$ cat src/rtl/l1a_readout_sched.sv
// Admits accepted L1As into a pending-event queue with raw/best memory reservation and
// hands events one at a time to the DAQ frame formatter. Optional watchdog: DAQ_TIMEOUT_EN.
module l1a_readout_sched #(
    parameter int unsigned QDEPTH_LOG2 = 3,
    parameter int unsigned ADDR_W      = 8,
    parameter int unsigned TIMEOUT     = 1023
) (
    input  logic                   i_clk,
    input  logic                   i_hard_rst,
    input  logic                   i_l1a_in,
    input  logic [11:0]            i_l1a_bxn,
    input  logic [ADDR_W-1:0]      i_raw_adw,
    input  logic [ADDR_W-1:0]      i_best_adw,
    input  logic [4:0]             i_fifo_tbins,
    input  logic [3:0]             i_l1a_window,
    output logic                   o_ro_start,
    output logic [ADDR_W-1:0]      o_ro_raw_adb,
    output logic [ADDR_W-1:0]      o_ro_best_adb,
    output logic [11:0]            o_ro_bxn,
    output logic [11:0]            o_ro_l1a_num,
    input  logic                   i_ro_done,
    output logic                   o_busy,
    output logic [QDEPTH_LOG2:0]   o_queue_count,
    output logic                   o_queue_full,
    output logic                   o_l1a_dropped,
    output logic [7:0]             o_drop_cnt,
    output logic                   o_ro_error
);
    localparam int unsigned QDEPTH = 2 ** QDEPTH_LOG2;
    localparam int unsigned SUM_W  = ADDR_W + 2;
    localparam int unsigned RES_W  = ADDR_W + 1;
    localparam logic [SUM_W-1:0] MEM_CAP = SUM_W'(1) << ADDR_W;

    typedef enum logic [2:0] {
        StIdle,
        StLoad,
        StStart,
        StWaitDone,
        StRelease
    } state_e;

    state_e r_state, w_state_next;

    logic [11:0]       r_q_bxn    [QDEPTH];
    logic [11:0]       r_q_num    [QDEPTH];
    logic [ADDR_W-1:0] r_q_raw    [QDEPTH];
    logic [ADDR_W-1:0] r_q_best   [QDEPTH];
    logic [4:0]        r_q_tbins  [QDEPTH];
    logic [3:0]        r_q_window [QDEPTH];

    logic [QDEPTH_LOG2-1:0] r_wr_ptr, r_rd_ptr;
    logic [QDEPTH_LOG2:0]   r_count, w_count_next;
    logic [RES_W-1:0]       r_raw_res, r_best_res;
    logic [11:0]            r_l1a_num;
    logic                   r_l1a_dropped;
    logic [7:0]             r_drop_cnt;
    logic [ADDR_W-1:0]      r_ro_raw_adb, r_ro_best_adb;
    logic [11:0]            r_ro_bxn, r_ro_l1a_num;

    logic             w_full, w_admit, w_pop, w_wdog_expire;
    logic [SUM_W-1:0] w_raw_sum, w_best_sum;
    logic [RES_W-1:0] w_raw_add, w_raw_sub, w_best_add, w_best_sub;

    // Admission uses the pre-release reservation, so a same-cycle release never helps.
    assign w_full     = (r_count == (QDEPTH_LOG2 + 1)'(QDEPTH));
    assign w_raw_sum  = SUM_W'(r_raw_res) + SUM_W'(i_fifo_tbins);
    assign w_best_sum = SUM_W'(r_best_res) + SUM_W'(i_l1a_window);
    assign w_admit    = i_l1a_in && !w_full && (w_raw_sum <= MEM_CAP) && (w_best_sum <= MEM_CAP);
    assign w_pop      = (r_state == StRelease);

    assign w_raw_add  = w_admit ? RES_W'(i_fifo_tbins) : '0;
    assign w_best_add = w_admit ? RES_W'(i_l1a_window) : '0;
    assign w_raw_sub  = w_pop ? RES_W'(r_q_tbins[r_rd_ptr]) : '0;
    assign w_best_sub = w_pop ? RES_W'(r_q_window[r_rd_ptr]) : '0;

    always_comb begin
        w_count_next = r_count;
        if (w_admit && !w_pop) begin
            w_count_next = r_count + 1'b1;
        end else if (!w_admit && w_pop) begin
            w_count_next = r_count - 1'b1;
        end
    end

    always_ff @(posedge i_clk) begin
        if (w_admit) begin
            r_q_bxn[r_wr_ptr]    <= i_l1a_bxn;
            r_q_num[r_wr_ptr]    <= r_l1a_num;
            r_q_raw[r_wr_ptr]    <= i_raw_adw;
            r_q_best[r_wr_ptr]   <= i_best_adw;
            r_q_tbins[r_wr_ptr]  <= i_fifo_tbins;
            r_q_window[r_wr_ptr] <= i_l1a_window;
        end
    end

    always_ff @(posedge i_clk) begin
        if (!i_hard_rst) begin
            r_state       <= StIdle;
            r_wr_ptr      <= '0;
            r_rd_ptr      <= '0;
            r_count       <= '0;
            r_raw_res     <= '0;
            r_best_res    <= '0;
            r_l1a_num     <= '0;
            r_l1a_dropped <= 1'b0;
            r_drop_cnt    <= '0;
            r_ro_raw_adb  <= '0;
            r_ro_best_adb <= '0;
            r_ro_bxn      <= '0;
            r_ro_l1a_num  <= '0;
        end else begin
            r_state    <= w_state_next;
            r_count    <= w_count_next;
            r_raw_res  <= r_raw_res + w_raw_add - w_raw_sub;
            r_best_res <= r_best_res + w_best_add - w_best_sub;
            if (w_admit) begin
                r_wr_ptr <= r_wr_ptr + 1'b1;
            end
            if (w_pop) begin
                r_rd_ptr <= r_rd_ptr + 1'b1;
            end
            // Every strobe consumes a number, so dropped L1As leave gaps.
            if (i_l1a_in) begin
                r_l1a_num <= r_l1a_num + 1'b1;
            end
            r_l1a_dropped <= i_l1a_in && !w_admit;
            if (i_l1a_in && !w_admit && (r_drop_cnt != 8'hFF)) begin
                r_drop_cnt <= r_drop_cnt + 1'b1;
            end
            if (r_state == StLoad) begin
                r_ro_raw_adb  <= r_q_raw[r_rd_ptr];
                r_ro_best_adb <= r_q_best[r_rd_ptr];
                r_ro_bxn      <= r_q_bxn[r_rd_ptr];
                r_ro_l1a_num  <= r_q_num[r_rd_ptr];
            end
        end
    end

`ifdef DAQ_TIMEOUT_EN
    logic [9:0] r_wdog;
    logic       r_ro_error;

    assign w_wdog_expire = (r_state == StWaitDone) && !i_ro_done &&
                           (r_wdog == 10'(TIMEOUT - 1));

    always_ff @(posedge i_clk) begin
        if (!i_hard_rst) begin
            r_wdog     <= '0;
            r_ro_error <= 1'b0;
        end else begin
            if (r_state == StStart) begin
                r_wdog <= '0;
            end else if (r_state == StWaitDone) begin
                r_wdog <= r_wdog + 1'b1;
            end
            if (w_wdog_expire) begin
                r_ro_error <= 1'b1;
            end
        end
    end

    assign o_ro_error = r_ro_error;
`else
    assign w_wdog_expire = 1'b0;
    assign o_ro_error    = 1'b0;
`endif

    always_comb begin
        w_state_next = r_state;
        unique case (r_state)
            StIdle:     if (r_count != '0) w_state_next = StLoad;
            StLoad:     w_state_next = StStart;
            StStart:    w_state_next = StWaitDone;
            StWaitDone: if (i_ro_done || w_wdog_expire) w_state_next = StRelease;
            StRelease:  w_state_next = StIdle;
            default:    w_state_next = StIdle;
        endcase
    end

    assign o_ro_start    = (r_state == StStart);
    assign o_busy        = (r_state != StIdle);
    assign o_ro_raw_adb  = r_ro_raw_adb;
    assign o_ro_best_adb = r_ro_best_adb;
    assign o_ro_bxn      = r_ro_bxn;
    assign o_ro_l1a_num  = r_ro_l1a_num;
    assign o_queue_count = r_count;
    assign o_queue_full  = w_full;
    assign o_l1a_dropped = r_l1a_dropped;
    assign o_drop_cnt    = r_drop_cnt;

endmodule

$ cat config.mk
export PLATFORM = ihp-sg13g2
export DESIGN_NAME = l1a_readout_sched
export DESIGN_NICKNAME = d
export VERILOG_FILES = /design/src/rtl/l1a_readout_sched.sv
export SDC_FILE = /design/constraint.sdc
export NUM_CORES = 1
export LEC_CHECK = 0
export ABC_CLOCK_PERIOD_IN_PS = 3300
export BUFFER_PORTS_ARGS = -buffer_cell sg13g2_buf_4
export CORE_ASPECT_RATIO = 0.7
export CORE_MARGIN = 25
export CORE_UTILIZATION = 40
export DETAILED_ROUTE_END_ITERATION = 16
export GPL_ROUTABILITY_DRIVEN = 0
export PLACE_DENSITY = 0.67
export RECOVER_POWER = 100
export SETUP_SLACK_MARGIN = 0.05
export SYNTH_ARGS = -nofsm -noshare
export SYNTH_HDL_FRONTEND = slang
export SYNTH_SLANG_ARGS = --single-unit
$ cat constraint.sdc
create_clock -name i_clk -period 3.3 [get_ports i_clk]
set_clock_uncertainty 0.2 [all_clocks]
set_input_delay 0.495 -clock i_clk [delete_from_list [all_inputs] [get_ports i_clk]]
set_output_delay 0.495 -clock i_clk [all_outputs]
set_load 0.01 [all_outputs]
Yosys cells after proc, flatten, opt, wreduce, memory -nomap -nowiden
Memory sizes are Yosys's and may differ from the RTL's. A register that Yosys moved wholly into a read port is not among the register bits.
Cells that the tools add are included.
Storage, ports and cells
  flip-flop bits (word level): 52
  RAM bits: 392
  word-level logic and storage cells: 71
  memories kept: 6
Memory list
  r_q_bxn: depth 8, bits a word 12, read ports 1, clocked after memory_dff 1, wr ports 1, line 44  | logic [11:0] r_q_bxn [QDEPTH];
  r_q_num: depth 8, bits a word 12, read ports 1, clocked after memory_dff 1, wr ports 1, line 45  | logic [11:0] r_q_num [QDEPTH];
  r_q_best: depth 8, bits a word 8, read ports 1, clocked after memory_dff 1, wr ports 1, line 47  | logic [ADDR_W-1:0] r_q_best [QDEPTH];
  r_q_raw: depth 8, bits a word 8, read ports 1, clocked after memory_dff 1, wr ports 1, line 46  | logic [ADDR_W-1:0] r_q_raw [QDEPTH];
  r_q_tbins: depth 8, bits a word 5, read ports 1, clocked after memory_dff 1, wr ports 1, line 48  | logic [4:0] r_q_tbins [QDEPTH];
  r_q_window: depth 8, bits a word 4, read ports 1, clocked after memory_dff 1, wr ports 1, line 49  | logic [3:0] r_q_window [QDEPTH];
Operators by class
  add/sub/neg operators: 12
  $lt $le $gt $ge: 2
  eq/ne operators: 8
  muxes and demuxes: 15
  reductions and logical operators: 19
Operators with widths (count)
  $le A10 B9 Y1 const B: 2
  $mux W3: 6
  $mux W4: 4
  $add A12 B1 Y12 const B: 1
  $pmux W3 S4: 1
  $add A9 B4 Y10: 1
  $add A9 B5 Y10: 1
  $mux W5: 2
  $add A9 B4 Y9: 1
  $add A9 B5 Y9: 1
  $sub A9 B4 Y9: 1
  $sub A9 B5 Y9: 1
  $add A8 B1 Y8 const B: 1
  $ne A8 B8 Y1 const B: 1
  $logic_and A1 B1 Y1: 7
  $logic_not A1 Y1: 7
  $add A3 B1 Y3 const B: 2
  $eq A3 B2 Y1 const B: 2
  $add A4 B1 Y4 const B: 1
  $eq A4 B4 Y1 const B: 1
  $ne A2 B2 Y1 const B: 2
  $reduce_bool A4 Y1: 1
  $sub A4 B1 Y4 const B: 1
  $eq A3 B1 Y1 const B: 1
  other kinds (6): 7

Depth between registers and ports, before layout
  word-level depth: 9
  depth in mapped cells: 18
  depth with buffers taken out: 12

Least setup slack after synthesis
No wires, ideal clock.
  path kind: input -> register
  start point: input i_fifo_tbins[0]
  end point: register r_raw_res[6]
  library setup time: 0.122 ns
  data arrival time: 2.427 ns
  data required time: 2.978 ns
  path slack: 0.552 ns
  stages: 17
  buffers on the path: 5
  cells stage by stage: buf_16 > and2_2 > buf_8 > a221oi_1 > or4_1 > a21oi_2 > o21ai_1 > buf_4 > buf_16 > nor4_2 > xnor2_1 > o21ai_1 > o21ai_1 > nand4_1 > buf_4 > mux2_1 > mux2_1
On the way
  longest elaborated chain between the ends: 7
Ends and longest elaborated chain
  start: declaration: line 14  | input logic [4:0] i_fifo_tbins,
  $add A9 B5 Y10: line 66  | assign w_raw_sum = SUM_W'(r_raw_res) + SUM_W'(i_fifo_tbins);
  $le A10 B9 Y1: line 68  | assign w_admit = i_l1a_in && !w_full && (w_raw_sum <= MEM_CAP) && (w_best_sum <= MEM_CAP);
  $logic_and A1 B1 Y1 (2 in a row): line 68
  $mux W5 (*): line 71  | assign w_raw_add = w_admit ? RES_W'(i_fifo_tbins) : '0;
  $add A9 B5 Y9 (*): line 114  | r_raw_res <= r_raw_res + w_raw_add - w_raw_sub;
  $sub A9 B5 Y9 (*): line 114
  end signal: assignment: line 114
  end: declaration: line 53  | logic [RES_W-1:0] r_raw_res, r_best_res;
Mark *: on every way between the ends. The rest lies on a longest branch, timed or not.
A chain may end at the register's enable or synchronous reset.

==> results.md <==
- Setup crit start kind: flop
- # setup viols final: 0
- Worst Setup End Kind: flop
- Clock Tree Root: buf_16
- Cell taking the most area after synthesis: dfrbpq_1
- # Max-Cap Violations: 0
- Total clock sinks: 487
- Cts bufs inserted: 78
- Tap Count: 0
- Grt peak-use layer: Metal2
- Die Wd: 442 microns
- Vias in the first global route: 16400
- Fin crit share: a little over 90%
- Sw Share: 19.7%
- I/O pins: around 100
- Routed Antenna Nets: 0
- Status: finished with violations
- Mapped Area: 43000 sq um
- Max-fanout violation count: 1
- Worst slew pin tran: 0.520 ns
- Tot GR Track Use: 6.79%
- Port-buffer cells: 96
- Post-route setup slack: 0.234 ns
- Int Pwr: 0.0153 W
- PD cells: 374 nW/um^2
- Synth Flop Type: dfrbpq_1
- Commonest cells in the netlist: dfrbpq_1, mux2_1, buf_1
- Initial antenna violation count: 0
- #FFs+latches synth: 487
- Failing checks: max-fanout violations
- Library cells used by synthesis: 38
- CTS tree: done
- ANT cells: 0
- Clk network pwr share: 28.1%
- CP max FO: 7
- Yosys warns: 1
- Syn-to-layout area delta: 18.6%
- Mean Syn Cell Area: 22.6 sq um
- Nets: 2599
- # fillers: 5825
- Fmax: about 330 MHz
- Multi-input gate area: 17100 sq um
- Register-to-Register Path Depth: 14
- TritonRoute pass-1 iters: 4
- DRC Markers: 0
- Max_slew headroom: 79.3%
- Die area: approximately 140000 sq um
- Hold Startpoint: r_q_tbins[2][4]
- Psw: 0.00375 W
- Share of the synthesized area in the top cell type: 55.5%
- DP HPWL: 56700 microns
- Setup TNS: 0 ns
- Maximum vdd drop: 10.3 mV
- Share of cells above drive strength 1: 5.31%
- LEAKAGE: 3800 nW
- GR Overflow Total: 0
- Worst-path clk slew: around 0.03 ns
- Pre-CTS setup slack: 0.0707 ns
- Wirelength per Cell: 29.5 microns
- DR vias: 15100
- Setup Fix Bufs, Post-CTS: 0
- Register Area: 23900 sq um
- Metal4 Usage GRT: 0.0980%
- Fin. Hold Viols: 0
- Finished Core Util: 47.8%
- Register share of total power: 55.2%
- Reg-to-Reg End: r_raw_res[7]
- Worst Hold Depth: 2
- Most common cell in the netlist: dfrbpq_1
- Crit path time final: between 3 and 4 ns
- Cells after Synth: 1904
- Post-DR vias/cell: about 5.9
- Global-route wire length before repair: around 120000 microns
- # H-tree levels: 4
- Clock Tree Buf Depth: 3
- Seq/Total Area, Yosys: 55.5%
- Hold Crit Class: reg2reg
- Initial DRC count: approximately 590
- Worst reg-to-reg setup slack: 0.23 ns
- Largest net degree at the start of global routing: 17
- Max Slew Vio Count: 0
- Core area: 106000 sq um
- Worst Hold Endpoint: r_q_tbins[2][4]
- Top cells by area, synth: dfrbpq_1, mux2_1, mux4_1
- Worst setup path category: reg2reg
- CP required: about 3.3 ns
- Initial Util: 40.3%
- Post-Route WL: 75500 microns
- FP Rows: 72
- Metal2 usage: 15.6%
- Clk Latency, worst-skew pair: 0.33 ns
- Logic pwr share: 16.7%
- WP data arrival: 3.06 ns
- Die height: ~320 microns
- GR Metal3 Demand/Resource: 11.8%
- RSZ-0062 raised after global routing: false
what timing repair did:
item | 4_1_cts | 5_1_grt
hold buffers | 0 | 0
endpoints found under the setup margin | 0 | 1
gates resized for setup | 0 | 0
cell usage in the layout, fill, tap and decap left out, drive strengths merged, types with 14 or more instances in the layout:
cell and instances:
xnor2 38, mux4 96, mux2 377, o21ai 112
or2 14, tiehi 487, xor2 23, nand2b 52
nand3 66, nor2 125, nand2 139, dlygate4sd2 21
inv 26, dfrbpq 487, nor4 17, and2 20
buf 357, a21oi 23
per-layer routing:
layer | wire (microns) | up-vias
Metal3 | 35200 | 223
Metal5 | 3 | -
Metal1 | - | 7975
Metal2 | 39000 | 6948
Metal4 | 1300 | 2
worst max-delay path: stages, from the launching register on:
cell	delay, ns
dfrbpq_1	0.28
buf_1	0.20
mux2_1	0.20
mux4_1	0.25
nand2_1	0.10
xnor2_1	0.21
nand2b_1	0.13
a22oi_1	0.12
nand4_1	0.32
a22oi_1	0.24
nand4_1	0.15
nand4_1	0.09
buf_1	0.15
mux2_1	0.19
mux2_1	0.13
metrics by stage:
step	total power, W	cell area (sq um)	cells	hold slack, ns
6_report	0.0191	50900	2560	0.0849
3_3_place_gp	0.0138	47700	2478	0.0719
4_1_cts	0.0193	51300	2560	0.0834
3_5_place_dp	0.0139	47700	2478	0.0769
5_1_grt	0.0198	50900	2560	0.0902
2_1_floorplan	0.0129	46500	2390	0.0622
registers in the layout, summed over array words and instances, names as in the netlist, 9 cells and up, named ones only:
register,flops
r_q_tbins,40
r_q_raw,64
o_ro_bxn,12
r_raw_res,9
r_q_num,96
o_ro_l1a_num,12
r_q_bxn,96
r_q_window,32
r_l1a_num,12
r_best_res,9
r_q_best,64
power groups by stage:
| stage | clock [W] | sequential, W | combinational (W) |
|---|---|---|---|
| final | 0.00535 | 0.0105 | 0.00319 |
| after global routing | 0.00563 | 0.0106 | 0.00351 |
| after CTS | 0.00541 | 0.0106 | 0.00333 |
| after detailed placement | 0 | 0.0106 | 0.00330 |
| after global placement | 0 | 0.0106 | 0.00324 |
| after floorplan | 0 | 0.0104 | 0.00254 |
area by class of cell:
cell class / instances / share of cell area [%]
flip-flops and latches: 487 / 46.8
multi-input cells: 1181 / 33.5
clock buffers: 81 / 7.21
tie cells: 488 / 6.95
repair buffers: 297 / 5.19
inverters: 25 / 0.267
clock inverters: 1 / 0.0107
cell families (layout without fill, tap and decap cells):
group           Yosys count  after routing  synth area share (%)
buf+inv                 234            404                  4.67
mux                     473            473                  24.4
other cells               2            488                0.0338
compound gates          160            160                  3.60
xor+xnor                 61             61                  2.06
simple gates            487            487                  9.66
flops                   487            487                  55.5
worst max-delay path by stage:
stage | slack, ns | endpoint | start
5_1_grt | 0.04 | r_q_raw[1][0] | r_best_res[0]
4_1_cts | 0.26 | r_raw_res[7] | flop
3_3_place_gp | 0.19 | r_raw_res[7] | i_fifo_tbins[0]
6_report | 0.23 | r_raw_res[7] | flop
3_5_place_dp | 0.07 | r_raw_res[7] | i_fifo_tbins[1]
2_1_floorplan | 0.55 | r_raw_res[6] | i_fifo_tbins[0]
Note: power is estimated with default switching activity, not from simulation.
